`src/rtl/parity_chk_pkg.sv`:
```
// parity_chk_pkg: shared types and helpers for the multi-lane parity checker.
//   alarm_state_t : burst-error alarm FSM states
//   lane_w()      : lane width (data bits + one parity bit)
//   lane_parity() : per-lane parity error for a {parity, data} lane
package parity_chk_pkg;

  typedef enum logic [1:0] {ST_OK, ST_SUSPECT, ST_ALARM} alarm_state_t;

  // Upper bound on lane width accepted by lane_parity(). Callers zero-extend
  // their lane into this width, which leaves the XOR reduction unchanged.
  localparam int MAX_LANE_W = 1024;

  function automatic int lane_w(input int data_w);
    return data_w + 1;
  endfunction

  // Returns 1 when the lane violates the selected parity:
  // even mode errors on an odd number of ones, odd mode on an even number.
  function automatic logic lane_parity(input logic [MAX_LANE_W-1:0] lane,
                                       input logic                  odd);
    return (^lane) ^ odd;
  endfunction

endpackage

```
`src/rtl/parity_alarm_fsm.sv`:
```
// parity_alarm_fsm: counts consecutive errored beats and raises a sticky alarm.
//   clk, rst   : clock, synchronous active-high reset
//   clr        : clears run counter and alarm, returns to ST_OK
//   beat_fire  : a beat was accepted this cycle
//   beat_err   : the accepted beat had at least one lane error
//   alarm      : registered, high while in ST_ALARM
module parity_alarm_fsm
  import parity_chk_pkg::*;
#(
  parameter int ALARM_THRESH = 3
) (
  input  logic clk,
  input  logic rst,
  input  logic clr,
  input  logic beat_fire,
  input  logic beat_err,
  output logic alarm
);

  localparam int RUN_W = (ALARM_THRESH < 2) ? 1 : $clog2(ALARM_THRESH + 1);
  localparam logic [RUN_W-1:0] THRESH    = RUN_W'(ALARM_THRESH);
  localparam logic [RUN_W-1:0] THRESH_M1 = RUN_W'(ALARM_THRESH - 1);

  alarm_state_t     state_q, state_d;
  logic [RUN_W-1:0] run_q, run_d;
  logic             alarm_q, alarm_d;

  always_comb begin
    state_d = state_q;
    run_d   = run_q;
    if (clr) begin
      // clr wins over a beat accepted in the same cycle
      state_d = ST_OK;
      run_d   = '0;
    end else if (beat_fire) begin
      case (state_q)
        ST_OK: begin
          if (beat_err) begin
            run_d   = RUN_W'(1);
            state_d = (ALARM_THRESH == 1) ? ST_ALARM : ST_SUSPECT;
          end
        end
        ST_SUSPECT: begin
          if (beat_err) begin
            if (run_q < THRESH) run_d = run_q + RUN_W'(1);
            if (run_q >= THRESH_M1) state_d = ST_ALARM;
          end else begin
            run_d   = '0;
            state_d = ST_OK;
          end
        end
        ST_ALARM: ;  // latched until clr or rst
        default: begin
          state_d = ST_OK;
          run_d   = '0;
        end
      endcase
    end
    alarm_d = (state_d == ST_ALARM);
  end

  always_ff @(posedge clk) begin
    if (rst) begin
      state_q <= ST_OK;
      run_q   <= '0;
      alarm_q <= 1'b0;
    end else begin
      state_q <= state_d;
      run_q   <= run_d;
      alarm_q <= alarm_d;
    end
  end

  assign alarm = alarm_q;

endmodule

```
`src/rtl/parity_checker_stream.sv`:
```
// parity_checker_stream: multi-lane parity checker on a valid/ready stream.
// Each accepted beat is checked lane by lane, parity bits are stripped and the
// data plus per-lane error flags are presented one cycle later.
//   clk, rst              : clock, synchronous active-high reset
//   cfg_odd               : 0 even / 1 odd parity, sampled with each beat
//   clr                   : clears statistics and alarm
//   in_valid/in_ready     : input handshake; in_data lanes are {parity, data}
//   out_valid/out_ready   : output handshake; out_data, out_err per lane
//   err_count             : saturating count of errored beats
//   err_sticky            : per-lane sticky error flags
//   alarm                 : burst-error alarm (ALARM_THRESH consecutive errors)
module parity_checker_stream
  import parity_chk_pkg::*;
#(
  parameter int DATA_W       = 8,
  parameter int NUM_LANES    = 2,
  parameter int ERR_CNT_W    = 16,
  parameter int ALARM_THRESH = 3
) (
  input  logic                              clk,
  input  logic                              rst,
  input  logic                              cfg_odd,
  input  logic                              clr,
  input  logic                              in_valid,
  output logic                              in_ready,
  input  logic [NUM_LANES*(DATA_W+1)-1:0]   in_data,
  output logic                              out_valid,
  input  logic                              out_ready,
  output logic [NUM_LANES*DATA_W-1:0]       out_data,
  output logic [NUM_LANES-1:0]              out_err,
  output logic [ERR_CNT_W-1:0]              err_count,
  output logic [NUM_LANES-1:0]              err_sticky,
  output logic                              alarm
);

  localparam int LANE_W = lane_w(DATA_W);

  logic                          accept;
  logic                          beat_err;
  logic [NUM_LANES-1:0]          lane_err;
  logic [NUM_LANES*DATA_W-1:0]   lane_data;

  logic                          out_valid_q, out_valid_d;
  logic [NUM_LANES*DATA_W-1:0]   out_data_q, out_data_d;
  logic [NUM_LANES-1:0]          out_err_q, out_err_d;
  logic [ERR_CNT_W-1:0]          err_count_q, err_count_d;
  logic [NUM_LANES-1:0]          err_sticky_q, err_sticky_d;

  for (genvar i = 0; i < NUM_LANES; i++) begin : g_lane
    logic [LANE_W-1:0] lane;
    assign lane                         = in_data[i*LANE_W +: LANE_W];
    assign lane_data[i*DATA_W +: DATA_W] = lane[DATA_W-1:0];
    assign lane_err[i]                  = lane_parity(MAX_LANE_W'(lane), cfg_odd);
  end

  assign beat_err = |lane_err;
  assign in_ready = !rst && (!out_valid_q || out_ready);
  assign accept   = in_valid && in_ready;

  always_comb begin
    out_valid_d  = out_valid_q;
    out_data_d   = out_data_q;
    out_err_d    = out_err_q;
    err_count_d  = err_count_q;
    err_sticky_d = err_sticky_q;

    // A beat accepted alongside an output transfer keeps out_valid high.
    if (accept) begin
      out_valid_d = 1'b1;
      out_data_d  = lane_data;
      out_err_d   = lane_err;
    end else if (out_ready) begin
      out_valid_d = 1'b0;
    end

    // Beats accepted during clr are forwarded but not counted.
    if (clr) begin
      err_count_d  = '0;
      err_sticky_d = '0;
    end else if (accept && beat_err) begin
      if (err_count_q != {ERR_CNT_W{1'b1}}) err_count_d = err_count_q + ERR_CNT_W'(1);
      err_sticky_d = err_sticky_q | lane_err;
    end
  end

  always_ff @(posedge clk) begin
    if (rst) begin
      out_valid_q  <= 1'b0;
      out_data_q   <= '0;
      out_err_q    <= '0;
      err_count_q  <= '0;
      err_sticky_q <= '0;
    end else begin
      out_valid_q  <= out_valid_d;
      out_data_q   <= out_data_d;
      out_err_q    <= out_err_d;
      err_count_q  <= err_count_d;
      err_sticky_q <= err_sticky_d;
    end
  end

  parity_alarm_fsm #(
    .ALARM_THRESH(ALARM_THRESH)
  ) u_alarm (
    .clk      (clk),
    .rst      (rst),
    .clr      (clr),
    .beat_fire(accept),
    .beat_err (beat_err),
    .alarm    (alarm)
  );

  assign out_valid  = out_valid_q;
  assign out_data   = out_data_q;
  assign out_err    = out_err_q;
  assign err_count  = err_count_q;
  assign err_sticky = err_sticky_q;

endmodule

```
`config.mk`:
```
export PLATFORM = asap7
export DESIGN_NAME = parity_checker_stream
export DESIGN_NICKNAME = d
export VERILOG_FILES = /design/src/rtl/parity_chk_pkg.sv /design/src/rtl/parity_alarm_fsm.sv /design/src/rtl/parity_checker_stream.sv
export SDC_FILE = /design/constraint.sdc
export NUM_CORES = 1
export LEC_CHECK = 0
export ABC_AREA = 1
export BUFFER_PORTS_ARGS = -buffer_cell BUFx2_ASAP7_75t_R
export CAP_MARGIN = 20
export CORE_ASPECT_RATIO = 1.4
export CORE_MARGIN = 1
export CORE_UTILIZATION = 60
export CORNER = BC
export DETAILED_ROUTE_END_ITERATION = 6
export GPL_ROUTABILITY_DRIVEN = 0
export PLACE_DENSITY = 0.94
export SYNTH_ARGS = -nofsm -noshare
export SYNTH_HDL_FRONTEND = slang
export SYNTH_HIERARCHICAL = 1
export SYNTH_MINIMUM_KEEP_SIZE = 0
export SYNTH_SLANG_ARGS = --single-unit
```
`constraint.sdc`:
```
# times in ps, capacitances in fF
create_clock -name clk -period 510 [get_ports clk]
set_clock_uncertainty 15 [all_clocks]
set_input_delay 25.5 -clock clk [delete_from_list [all_inputs] [get_ports clk]]
set_output_delay 25.5 -clock clk [all_outputs]
set_load 3 [all_outputs]
```
* After elaboration in Yosys (flattened, before gate mapping)
Cells that the tools add are included.
** Operators by class
- $add $sub $neg :: 2
- $lt $le $gt $ge :: 2
- Equality and inequality tests :: 6
- Multiplexer cells :: 12
- Bitwise operators :: 4
- Reduce and logical (&&, ||, !) cells :: 14
** Operators by type and width (number)
- $reduce_xor A1024 Y1 :: 2
- $add A16 B1 Y16 const B :: 1
- $mux W2 :: 8
- $ne A16 B16 Y1 const B :: 1
- $pmux W2 S3 :: 2
- $eq A2 B2 Y1 const B :: 2
- $reduce_and A4 Y1 :: 1
- $reduce_or A2 Y1 :: 2
- $logic_and A1 B1 Y1 :: 3
- $ne A3 B2 Y1 const B :: 1
- $add A2 B1 Y2 const B :: 1
- $eq A2 B1 Y1 const B :: 1
- $ge A2 B2 Y1 const B :: 1
- $logic_not A1 Y1 :: 2
- $logic_not A2 Y1 :: 1
- $lt A2 B2 Y1 const B :: 1
- $mux W1 :: 2
- $ne A2 B2 Y1 const B :: 1
- $or A2 B2 Y2 :: 1
- $reduce_and A2 Y1 :: 1
- $reduce_bool A2 Y1 :: 1
- $xor A1 B1 Y1 :: 2
- $logic_or A1 B1 Y1 :: 1
- $not A1 Y1 :: 1
** Word-level totals
- Flip-flop bits (word level) :: 42
- Bits of input ports :: 24
- Logic and storage cells :: 48

* Longest topological paths before layout
Gate-level depths: netlist of the first run.
- Depth after elaboration :: 8
- Depth in mapped cells :: 12

* Modules after synthesis
Netlist of the first run, hierarchy kept.
** Modules (own cells, without submodules)
- parity_checker_stream :: instances 1, cells an instance 283, area an instance 33.986 µm², seq. area each 10.789 µm²
- parity_alarm_fsm :: instances 1, cells an instance 37, area an instance 4.666 µm², seq. area each 1.458 µm²

* Worst setup path after synthesis of the first run
No wires, ideal clock.
- Path type :: flip-flop to flip-flop
- Start point :: register out_valid_q (netlist: out_valid)
- End point :: register u_alarm.run_q[1]
- Library setup time :: 15.2 ps
- Arrival time :: 204.7 ps
- Required time :: 479.8 ps
- Slack :: 275.0 ps
- Cell stages (with the launch flop) :: 10
- Path through :: DFFHQNx1 > NOR2x1 > NOR2x1 > AND2x2 > BUFx2 > BUFx2 > INVx1 > AOI21x1 > AO21x1 > NOR2x2
** On the way
- Word-level cells in the longest chain between the ends :: 5
** Ends and longest elaborated chain
- start: declaration :: line parity_checker_stream.sv:43 : logic out_valid_q, out_valid_d;
- start signal: assignment :: line parity_checker_stream.sv:94 : out_valid_q <= out_valid_d;
- $logic_not A1 Y1 :: line parity_checker_stream.sv:57 : assign in_ready = !rst && (!out_valid_q || out_ready);
- $logic_or A1 B1 Y1 :: line parity_checker_stream.sv:57
- $logic_and A1 B1 Y1 :: line parity_checker_stream.sv:57
- net in_ready :: line parity_checker_stream.sv:25 : output logic in_ready,
- $logic_and A1 B1 Y1 :: line parity_checker_stream.sv:58 : assign accept = in_valid && in_ready;
- net accept :: line parity_checker_stream.sv:38 : logic accept;
- $reduce_and A4 Y1 (no line)
- end signal: assignment :: line parity_alarm_fsm.sv:69 : run_q <= run_d;
- end: declaration :: line parity_alarm_fsm.sv:25 : logic [RUN_W-1:0] run_q, run_d;
The timed path passes the listed nets, and every way through them passes these cells.
A chain may end at the register's enable or synchronous reset.

* Final worst setup path of the first run
- Start point :: register err_count_q[0] (netlist: err_count[0])
- End point :: register err_count_q[4] (netlist: err_count[4])
** On the way
- Word-level cells in the longest chain between the ends :: 2
- Elaborated cells between the ends (all ways) :: 3
- Classes of those cells :: add/sub: 1; eq/ne: 1; reduce/logical: 1
** Ends and longest elaborated chain
- start: declaration :: line parity_checker_stream.sv:46 : logic [ERR_CNT_W-1:0] err_count_q, err_count_d;
- start signal: assignment :: line parity_checker_stream.sv:97 : err_count_q <= err_count_d;
- branches (longest 2 deep; another with $add A16 B1 Y16)
Parallel ways; which one is timed is not known.

==> results of run 1 <==
## cells in the final DEF (no fill, tap or decap), drive strengths merged, types with 2 or more instances in the layout
cell type / synthesis / final
NAND3: 2 / 2
NAND2: 37 / 37
AND3: 19 / 19
AND2: 9 / 9
DFFHQN: 42 / 42
AO21: 17 / 17
AOI21: 31 / 31
BUF: 12 / 104
INV: 60 / 60
OAI21: 25 / 25
XNOR2: 6 / 6
OA21: 5 / 5
XOR2: 21 / 21
NOR2: 29 / 29
## synth_stat cells
| library cell | n |
|---|---|
| INVx1 | 53 |
| DFFHQNx1 | 42 |
| NAND2x1 | 33 |
| AOI21x1 | 31 |
| NOR2x1 | 25 |
| OAI21x1 | 25 |
| XOR2x2 | 20 |
| AND3x1 | 18 |
| AO21x1 | 17 |
| AND2x2 | 9 |
| INVx2 | 7 |
| BUFx2 | 6 |
| XNOR2x2 | 6 |
| OA21x2 | 5 |
| BUFx6f | 4 |
| NAND2x2 | 4 |
| NOR2x2 | 4 |
| BUFx3 | 2 |
| NAND3x1 | 2 |
| AND3x2 | 1 |
| AND4x1 | 1 |
| OA22x2 | 1 |
| OAI22x1 | 1 |
| OR2x2 | 1 |
| OR4x1 | 1 |
| XOR2x1 | 1 |
## power groups by stage
stage               combinational, mW  clock (mW)  sequential (mW)
floorplan                      0.0675           0            0.136
global placement               0.0776           0            0.137
detailed placement             0.0786           0            0.137
CTS                            0.0844      0.0748            0.132
global route                   0.0882      0.0781            0.132
finish                         0.0845      0.0742            0.132
## sequential cells by signal, summed over array words and instances, names as in the netlist
| name | flops |
|---|---|
| err_count | 16 |
| err_sticky | 2 |
| out_data | 16 |
| out_err | 2 |
| out_valid | 1 |
| u_alarm/alarm | 1 |
| u_alarm/run_q | 2 |
| u_alarm/state_q | 2 |
## cells by family (layout without fill, tap and decap cells)
group                     count (synthesis)  in the layout  synth area share [%]
and+or+nand+nor                          99             99                  24.1
DFF                                      42             42                  31.7
buffers and inverters                    72            164                  10.1
AOI/OAI and AO/OA                        80             80                  22.8
xor gates and xnor gates                 27             27                  11.2
## layout make-up
class | count | area [sq um] | area share (%)
multi-input cells | 206 | 22.5 | 47.6
repair buffers | 96 | 7.00 | 14.8
inverters | 60 | 2.73 | 5.77
flip-flops and latches | 42 | 12.2 | 25.9
clock buffers | 8 | 0.787 | 1.67
well taps | 68 | 1.98 | 4.20
## metrics by stage
step,hold WS (ps),total power [mW],utilization (%),setup WS (ps),cells
final,1.71,0.291,76.2,221,480
after global routing,1.32,0.299,76.2,209,480
after CTS,1.27,0.291,76.2,221,480
after detailed placement,21.5,0.215,70.9,228,438
after global placement,21.2,0.214,70.9,232,438
after floorplan,14.1,0.204,-,275,320
## worst max-delay path by stage
stage	startpoint	endpoint	slack, ps	depth (start not counted)
detailed placement	err_count[0]	err_count[6]	228	10
CTS	err_count[0]	err_count[4]	221	10
global placement	err_count[0]	err_count[6]	232	10
finish	err_count[0]	err_count[4]	221	10
floorplan	out_valid	u_alarm/run_q[1]	275	9
global route	err_count[0]	err_count[4]	209	10
## what timing repair did
action / in CTS / in global routing
hold buffers: 34 / 0
endpoints found under the setup margin: 0 / 0
endpoints found under the hold margin: 18 / 0
gates resized for setup: 0 / 0
## per-layer routing
metal  wire length (um)  GRT usage [%]  up-vias  share of wire [%]
M3                  372           20.1      141                 54
M5                   34           3.72        0                4.9
M1                    -              -     1174                  -
M2                  231           16.5     1481                 33
M6                    0              0        0                  0
M4                   54           2.65       35                7.8
M7                    0              0        -                  0
## worst reg2reg max path, stage by stage, from the launching register on
cell and delay [ps]:
DFFHQNx1 51, NOR2x1 15, AND2x2 21, NAND2x2 12, NOR2x2 13, AND3x2 19
NAND2x2 14, INVx2 28, AOI21x1 62, NAND2x1 16, AOI21x1 12
==> flow_metrics.env, run 1 <==
export IMPL_min_path_type="primary input to flip-flop"
export IMPL_postPlaceCellArea_sq_um=44.0
export IMPL_crit_path_max_fanout=13
export IMPL_fp_row_count=34
export IMPL_slowest_delay_ps=60
export IMPL_ir_drop_mv=1.40
export IMPL_nFillCells=303
export IMPL_synth_top_cell_area_share_pct=31.7
export IMPL_final_nets=435
export IMPL_drt_pass1_iter_count=3
export IMPL_hp_start="rst"
export IMPL_dieWidth_um=8.78
export IMPL_drcViolationCount=0
export IMPL_initialDrtViolationCount=16
export IMPL_synth_avg_cell_area_sq_um=0.121
export IMPL_whs_endpoint="u_alarm/run_q[0]"
export IMPL_seqPwrFrac_pct=45.4
export IMPL_wl_per_cell_um=1.44
export IMPL_synthTopCellsByArea="DFFHQNx1 (32%), AOI21x1 (9.4%), XOR2x2 (8.3%)"
export IMPL_grt_setup_unrepaired="false"
export IMPL_dr_total_vias=2831
export IMPL_synth_cell_types=26
export IMPL_clkTransAtPathRegs_ps=28
export IMPL_fmax_ghz=3.46
export IMPL_ys_ff_latch=42
export IMPL_worst_pin_slew_ps=116
export IMPL_clk_latency_ps=39
export IMPL_ant_nets=0
export IMPL_clkPwrFrac_pct=25.5
export IMPL_min_period_ps=289
export IMPL_relSlewSlack_pct=63.9
export IMPL_crit_slowest_cell="AOI21x1"
export IMPL_antenna_cells=0
export IMPL_synthesis_area_sq_um=38.7
export IMPL_cts_tree="done"
export IMPL_hold_violations=0
export IMPL_fin_setup_tns_ps=0
export IMPL_yosysWarnings=33
export IMPL_worstReg2RegEnd="err_count[4]"
export IMPL_path_cells="NOR2x1, AND2x2, NAND2x2, NOR2x2, AND3x2, NAND2x2, INVx2, AOI21x1, NAND2x1, AOI21x1"
export IMPL_drv_cap=0
export IMPL_crit_arrival_ps=302
export IMPL_r2r_cells=10
export IMPL_area_delta_synth_final_pct=22.2
export IMPL_ys_seq_area_share_pct=31.7
export IMPL_grt_pass1_vias=2877
export IMPL_fp_dieArea_sq_um=101
export IMPL_ios=63
export IMPL_setup_viol=0
export IMPL_die_h_um=11.5
export IMPL_yosysTopAreaCell="DFFHQNx1"
export IMPL_grt_usage_pct=8.89
export IMPL_initial_core_util_pct=62.4
export IMPL_syn_inst=320
export IMPL_finalMaxSlewViolations=0
export IMPL_root_buffer="BUFx2"
export IMPL_hold_depth=4
export IMPL_wl_um=693
export IMPL_overflow=0
export IMPL_p_sw_share_pct=31.4
export IMPL_p_leak_nw=29.4
export IMPL_postCtsSetupBuffers=0
export IMPL_grt_max_degree=26
export IMPL_cp_num_buf_inv=1
export IMPL_combinationalPowerShare_pct=29.1
export IMPL_final_area_sq_um=47.2
export IMPL_routed_via_density=5.90
export IMPL_crit_required_ps=522
export IMPL_critPathTopFamily="simple AND/OR/NAND/NOR gates"
export IMPL_p_int_mw=0.199
export IMPL_cts_max_level=2
export IMPL_p_per_area_nw_per_um2=6160
export IMPL_cts_buffers=5
export IMPL_status="finished, final reports clean"
export IMPL_ff2ff_setup_slack_ps=221
export IMPL_portBuffers=62
export IMPL_dp_hpwl_um=525
export IMPL_period_share_pct=56.7
export IMPL_clockBufferDepth=2
export IMPL_worst_setup_path_start_kind="flip-flop"
export IMPL_cp_end_kind="flip-flop"
export IMPL_switchingPower_mw=0.0914
export IMPL_layout_drive_gt1_share_pct=39.3
export IMPL_core_sq_um=62.0
export IMPL_clkSinkCount=42
export IMPL_r2r_start="err_count[0]"
export IMPL_grt_pass1_wl_um=1190
export IMPL_worstSetupPathType="flip-flop to flip-flop"
export IMPL_syn_num_nets=344
Power figures use the tool's default switching activity.
==> run 2: changes to the inputs <==
--- a/config.mk
+++ b/config.mk
@@ -5,16 +5,16 @@
 export SDC_FILE = /design/constraint.sdc
 export NUM_CORES = 1
 export LEC_CHECK = 0
-export ABC_AREA = 1
+export ABC_AREA = 0
 export BUFFER_PORTS_ARGS = -buffer_cell BUFx2_ASAP7_75t_R
 export CAP_MARGIN = 20
 export CORE_ASPECT_RATIO = 1.4
 export CORE_MARGIN = 1
-export CORE_UTILIZATION = 60
+export CORE_UTILIZATION = 48
 export CORNER = BC
 export DETAILED_ROUTE_END_ITERATION = 6
 export GPL_ROUTABILITY_DRIVEN = 0
-export PLACE_DENSITY = 0.94
+export PLACE_DENSITY = 0.84
 export SYNTH_ARGS = -nofsm -noshare
 export SYNTH_HDL_FRONTEND = slang
 export SYNTH_HIERARCHICAL = 1
==> constraint.sdc (replaced) <==
# times in ps, capacitances in fF
create_clock -name clk -period 240 [get_ports clk]
set_clock_uncertainty 15 [all_clocks]
set_input_delay 12 -clock clk [delete_from_list [all_inputs] [get_ports clk]]
set_output_delay 12 -clock clk [all_outputs]
set_load 3 [all_outputs]
==> run 2 against run 1 <==
Compared with the run above:
- largest power group unchanged
- hold slack gained 0.64 ps
- non-clock buffer count is 55 higher
- largest cell class unchanged
- die area fell by 1.4%
- clock power grew to 2.9 times the previous value
- final cell count fell by 5.4%
- register-to-register slack worse by 230 ps
- setup slack worse by 230 ps
- maximum frequency grew 14%
- critical path depth fell by 1
- the run now ends with negative setup slack unresolved
- clock-buffer cell count unchanged
==> flow_metrics.env, run 2 <==
export IMPL_grt_setup_unrepaired="true"
export IMPL_async_flop_share_pct=0
export IMPL_finalNonFillerCells=454
export IMPL_core_sq_um=61.5
export IMPL_layout_drive_gt1_share_pct=54.1
export IMPL_relSlewSlack_pct=73.0
export IMPL_wl_um=756
export IMPL_cts_tree="done"
export IMPL_ios=63
export IMPL_finalMaxSlewViolations=0
export IMPL_utilization_pct=71.9
export IMPL_p_int_mw=0.515
export IMPL_synth_common_cells="DFFHQNx1 (42), INVx1 (42), AO21x1 (24)"
export IMPL_drt_pass1_iter_count=4
export IMPL_dp_hpwl_um=446
export IMPL_total_power_mw=0.711
export IMPL_cp_end_kind="flip-flop"
export IMPL_synthesis_area_sq_um=30.4
export IMPL_p_per_area_nw_per_um2=16100
export IMPL_p_leak_nw=30.0
export IMPL_fp_row_count=34
export IMPL_r2r_start="err_count[1]"
export IMPL_worstReg2RegEnd="err_count[2]"
export IMPL_initial_core_util_pct=49.5
export IMPL_cts_buffers=5
export IMPL_place_inst=379
export IMPL_fp_dieArea_sq_um=99.6
export IMPL_dieWidth_um=8.73
export IMPL_fin_ws_ps=-13.6
export IMPL_pre_cts_ws_ps=-28.4
export IMPL_clkTransAtPathRegs_ps=31
export IMPL_hold_depth=5
export IMPL_dr_total_vias=2703
export IMPL_crit_arrival_ps=282
export IMPL_root_buffer="BUFx2"
export IMPL_switchingPower_mw=0.196
export IMPL_portBuffers=62
export IMPL_routed_via_density=5.95
export IMPL_period_share_pct=106
export IMPL_layout_commonest_cell="BUFx2"
export IMPL_hold_violations=0
export IMPL_syn_inst=236
export IMPL_synth_cell_types=27
export IMPL_initialDrtViolationCount=34
export IMPL_grt_pass1_vias=2652
export IMPL_hp_start="clr"
export IMPL_crit_slowest_cell="DFFHQNx1"
export IMPL_worst_setup_path_start_kind="flip-flop"
export IMPL_mostFrequentLayoutCells="BUFx2 (126), DFFHQNx1 (42), INVx1 (41)"
export IMPL_overflow=0
export IMPL_slowest_delay_ps=42
export IMPL_drt_m2_wl_um=238
export IMPL_clkSinkCount=42
export IMPL_wl_m3_um=406
export IMPL_status="finished with violations"
export IMPL_antenna_cells=0
export IMPL_grt_max_degree=22
export IMPL_ant_nets=0
export IMPL_violations="negative setup slack"
export IMPL_die_h_um=11.4
export IMPL_wl_m4_um=86
export IMPL_synthTopCellsByArea="DFFHQNx1 (40%), XNOR2x2 (10%), AO21x1 (6.9%)"
export IMPL_clkPwrFrac_pct=30.2
export IMPL_syn_num_nets=260
export IMPL_ys_flop_type="DFFHQNx1"
export IMPL_synth_top_cell_area_share_pct=40.3
export IMPL_grt_pass1_wl_um=1220
export IMPL_worstSetupPathType="flip-flop to flip-flop"
export IMPL_final_nets=409
export IMPL_ys_seq_area_share_pct=40.3
export IMPL_fmax_ghz=3.94
export IMPL_whs_endpoint="err_sticky[0]"
export IMPL_crit_required_ps=268
export IMPL_min_path_type="primary input to flip-flop"
export IMPL_hold_ws_ps=2.35
export IMPL_grt_usage_pct=9.42
export IMPL_crit_path_max_fanout=8
export IMPL_r2r_cells=9
export IMPL_combinationalPowerShare_pct=30.0
export IMPL_yosysTopAreaCell="DFFHQNx1"
export IMPL_wl_per_cell_um=1.67
export IMPL_cp_num_buf_inv=3
export IMPL_worst_pin_slew_ps=86.5
export IMPL_yosysWarnings=33
export IMPL_seqPwrFrac_pct=39.9
export IMPL_ir_drop_mv=4.20
export IMPL_p_sw_share_pct=27.5
export IMPL_ff2ff_setup_slack_ps=-14
export IMPL_area_delta_synth_final_pct=45.5
export IMPL_cts_max_level=2
export IMPL_min_period_ps=254
export IMPL_clk_latency_ps=41
export IMPL_ys_ff_latch=42
export IMPL_synth_avg_cell_area_sq_um=0.129
export IMPL_drv_cap=0
export IMPL_critPathTopFamily="simple AND/OR/NAND/NOR gates"
export IMPL_clockBufferDepth=2
export IMPL_path_cells="OR5x1, OR5x1, OR3x2, INVx2, AO221x1, BUFx6f, BUFx6f, OAI21x1, OA211x2"
export IMPL_drcViolationCount=0
export IMPL_setup_viol=13
## run 2: worst min-delay path, stage by stage
cell	delay [ps]
BUFx2	11
BUFx2	13
BUFx2	13
OR2x2	16
AOI21x1	6
## run 2: through the flow
| step | TNS (ps) | cell area, sq um |
|---|---|---|
| 2_1_floorplan | -339 | 30.5 |
| 3_3_place_gp | -255 | 38.0 |
| 3_5_place_dp | -287 | 38.0 |
| 4_1_cts | -154 | 44.0 |
| 5_1_grt | -162 | 44.2 |
| 6_report | -107 | 44.2 |
## run 2: per-layer routing
layer  up-vias  GRT usage (%)  part of all wire, %
M3         201           21.3                   54
M7           -              0                    0
M6           0              0                    0
M4          39           4.55                   11
M5           0           2.94                  3.3
M2        1390           16.7                   31
M1        1073              -                    -
## run 2: cells by family (layout without fill, tap and decap cells)
logic type	Yosys count	after routing	synth area share, %
buffers and inverters	54	204	9.64
and+or+nand+nor	63	63	19.1
xor gates and xnor gates	19	19	10.0
DFF	42	42	40.3
AOI/OAI and AO/OA	58	58	20.9
## run 2: area by class of cell
cell class	instances	area [sq um]
repair buffers	151	11.6
clock buffers	8	1.15
flip-flops and latches	42	12.2
multi-input cells	140	15.2
fillers	275	17.2
well taps	68	1.98
inverters	45	2.03
## run 2: worst max path at each step
| stage | end | cells after the start | start |
|---|---|---|---|
| 2_1_floorplan | err_count[3] | 9 | err_count[3] |
| 3_3_place_gp | err_count[11] | 8 | err_count[1] |
| 3_5_place_dp | err_count[11] | 8 | err_count[1] |
| 4_1_cts | err_count[2] | 9 | err_count[0] |
| 5_1_grt | err_count[11] | 8 | err_count[1] |
| 6_report | err_count[2] | 9 | err_count[1] |
## run 2: power by group through the flow
stage	clock network, mW	logic (mW)	registers (mW)
finish	0.214	0.213	0.283
global route	0.220	0.219	0.284
CTS	0.214	0.208	0.283
detailed placement	0	0.176	0.293
global placement	0	0.174	0.293
floorplan	0	0.131	0.293
## run 2: repair_timing
action | 4_1_cts | 5_1_grt
cloned | 1 | 0
pin swaps | 10 | 4
hold endpoints to repair | 31 | 0
setup buffers | 5 | 2
endpoints found under the setup margin | 14 | 15
hold buffers | 59 | 0
resized for setup | 1 | 1
==> run 3: changes to the inputs <==
--- a/config.mk
+++ b/config.mk
@@ -8,12 +8,13 @@
 export ABC_AREA = 0
 export BUFFER_PORTS_ARGS = -buffer_cell BUFx2_ASAP7_75t_R
 export CAP_MARGIN = 20
-export CORE_ASPECT_RATIO = 1.4
+export CORE_ASPECT_RATIO = 2
 export CORE_MARGIN = 1
 export CORE_UTILIZATION = 48
 export CORNER = BC
 export DETAILED_ROUTE_END_ITERATION = 6
 export GPL_ROUTABILITY_DRIVEN = 0
+export MAX_ROUTING_LAYER = M5
 export PLACE_DENSITY = 0.84
 export SYNTH_ARGS = -nofsm -noshare
 export SYNTH_HDL_FRONTEND = slang
==> run 3 against run 2 <==
Compared with the run above:
- the flow still finishes with violations (negative setup slack)
- sequential power is essentially flat
- via count shrank 3.1%
- non-clock buffer count grew 3
- clock power shrank 14%
- hold slack gained 1.3 ps
- core utilization grew 0.83 points
- clock-buffer cell count is the same
- cell area grew 1.3%
- combinational power is essentially flat
- sequential share of layout area shrank 0.36 points
- power shrank 4.5%
- register-to-register slack gained 7 ps
- largest cell class unchanged
==> flow_metrics.env, run 3 (synthesis gave the netlist of run 2 again) <==
export IMPL_status="finished with violations"
export IMPL_violations="negative setup slack"
export IMPL_cts_max_level=2
export IMPL_cts_buffers=5
export IMPL_nFillCells=299
export IMPL_drv_cap=0
export IMPL_layout_commonest_cell="BUFx2"
export IMPL_period_share_pct=103
export IMPL_fp_row_count=41
export IMPL_p_leak_nw=30.5
export IMPL_crit_slowest_cell="DFFHQNx1"
export IMPL_wl_per_cell_um=1.57
export IMPL_area_delta_synth_final_pct=47.4
export IMPL_dp_hpwl_um=507
export IMPL_path_depth=8
export IMPL_cp_end_kind="flip-flop"
export IMPL_fin_ws_ps=-6.41
export IMPL_regArea_sq_um=12.2
export IMPL_initial_core_util_pct=49.4
export IMPL_fmax_ghz=4.06
export IMPL_wl_um=739
export IMPL_setup_viol=11
export IMPL_portBuffers=62
export IMPL_fin_setup_tns_ps=-33.0
export IMPL_worstSetupPathType="flip-flop to flip-flop"
export IMPL_clkTransAtPathRegs_ps=19
export IMPL_ios=63
export IMPL_worst_pin_slew_ps=88.8
export IMPL_dr_total_vias=2619
export IMPL_final_nets=412
export IMPL_grt_pass1_vias=2781
export IMPL_slowest_delay_ps=40
export IMPL_finalMaxSlewViolations=0
export IMPL_grt_pass1_wl_um=1210
export IMPL_cts_tree="done"
export IMPL_grt_usage_pct=12.1
export IMPL_min_period_ps=246
export IMPL_cp_common_cell="OR5x1"
export IMPL_ir_drop_mv=10.8
export IMPL_cp_num_buf_inv=2
export IMPL_place_inst=397
export IMPL_initialDrtViolationCount=37
export IMPL_core_sq_um=61.6
export IMPL_relSlewSlack_pct=72.3
export IMPL_utilization_pct=72.8
export IMPL_crit_required_ps=260
export IMPL_antenna_cells=0
export IMPL_path_cells="OR5x1, OR5x1, OR3x2, INVx2, AO221x2, BUFx6f, OR5x1, AND3x1"
export IMPL_min_path_type="primary input to flip-flop"
export IMPL_grt_setup_unrepaired="true"
export IMPL_finalNonFillerCells=471
export IMPL_hold_depth=5
export IMPL_p_per_area_nw_per_um2=15100
export IMPL_die_h_um=13.3
export IMPL_clk_latency_ps=43
export IMPL_worst_setup_path_start_kind="flip-flop"
export IMPL_r2r_cells=8
export IMPL_drcViolationCount=0
export IMPL_layout_drive_gt1_share_pct=54.8
export IMPL_hold_violations=0
export IMPL_multi_input_area_sq_um=15.2
export IMPL_dieWidth_um=7.63
export IMPL_clockBufferDepth=2
export IMPL_ant_nets=0
export IMPL_crit_arrival_ps=267
export IMPL_critPathTopFamily="simple AND/OR/NAND/NOR gates"
export IMPL_drt_pass1_iter_count=4
export IMPL_crit_path_max_fanout=6
export IMPL_grt_max_degree=22
export IMPL_overflow=0
export IMPL_mostFrequentLayoutCells="BUFx2 (124), DFFHQNx1 (42), INVx1 (41)"
export IMPL_root_buffer="BUFx4"
export IMPL_clkSinkCount=42
export IMPL_fp_dieArea_sq_um=101
export IMPL_routed_via_density=5.56
-- run 3: cell count changes in the layout (fill, tap and decap cells not counted) --
cell / change
AO221x1: -1
AO221x2: +1
BUFx2: -2
BUFx24: -1
BUFx3: -1
BUFx4: +5
BUFx4f: -1
BUFx6f: +3
-- run 3: cell type report --
| class | instances | area share, % |
|---|---|---|
| flip-flops and latches | 42 | 27.3 |
| repair buffers | 154 | 26.7 |
| well taps | 82 | 5.34 |
| clock buffers | 8 | 2.08 |
| multi-input cells | 140 | 34.0 |
| inverters | 45 | 4.52 |
-- run 3: repair_timing --
item,CTS,global route
hold endpoints to repair,34,0
resized for setup,1,1
setup endpoints to repair,14,13
setup buffers,3,2
hold buffers,60,0
pin swaps,3,6
cloned,1,0
-- run 3: path summary, 6_finish.rpt --
| check | startpoint | end | slack (ps) |
|---|---|---|---|
| min | in_data[11] | out_data[10] | 4 |
| min reg2reg | err_sticky[0] | err_sticky[0] | 23 |
| max reg2reg | err_count[2] | err_count[11] | -6 |
| max | err_count[2] | err_count[11] | -6 |
-- run 3: through the flow --
step,hold slack [ps],power [mW],cell area [sq um],worst slack (ps)
2_1_floorplan,0.577,0.423,30.5,-33.1
3_3_place_gp,14.3,0.474,38.9,-17.6
3_5_place_dp,14.6,0.475,38.9,-20.4
4_1_cts,2.70,0.674,44.6,-5.25
5_1_grt,2.58,0.693,44.8,-11.6
6_report,3.67,0.679,44.8,-6.41
-- run 3: where the power goes --
group	internal (mW)	total, mW	switching (mW)
registers	0.278	0.283	0.00555
logic	0.116	0.212	0.0964
clock network	0.0933	0.183	0.0894
-- run 3: routing by layer --
| layer | track usage (%) | vias to the layer above | routed length, um |
|---|---|---|---|
| M1 | - | 1079 | - |
| M2 | 14.9 | 1384 | 215 |
| M3 | 22.8 | 116 | 442 |
| M4 | 2.86 | 40 | 47 |
| M5 | 3.75 | 0 | 34 |
| M6 | - | 0 | 0 |
| M7 | - | - | 0 |
-- run 3: worst register-to-register path, stage by stage, from the launching register on --
cell and delay, ps:
DFFHQNx1 40, OR5x1 36, OR5x1 34, OR3x2 29
INVx2 8, AO221x2 26, BUFx6f 16, OR5x1 17
AND3x1 18
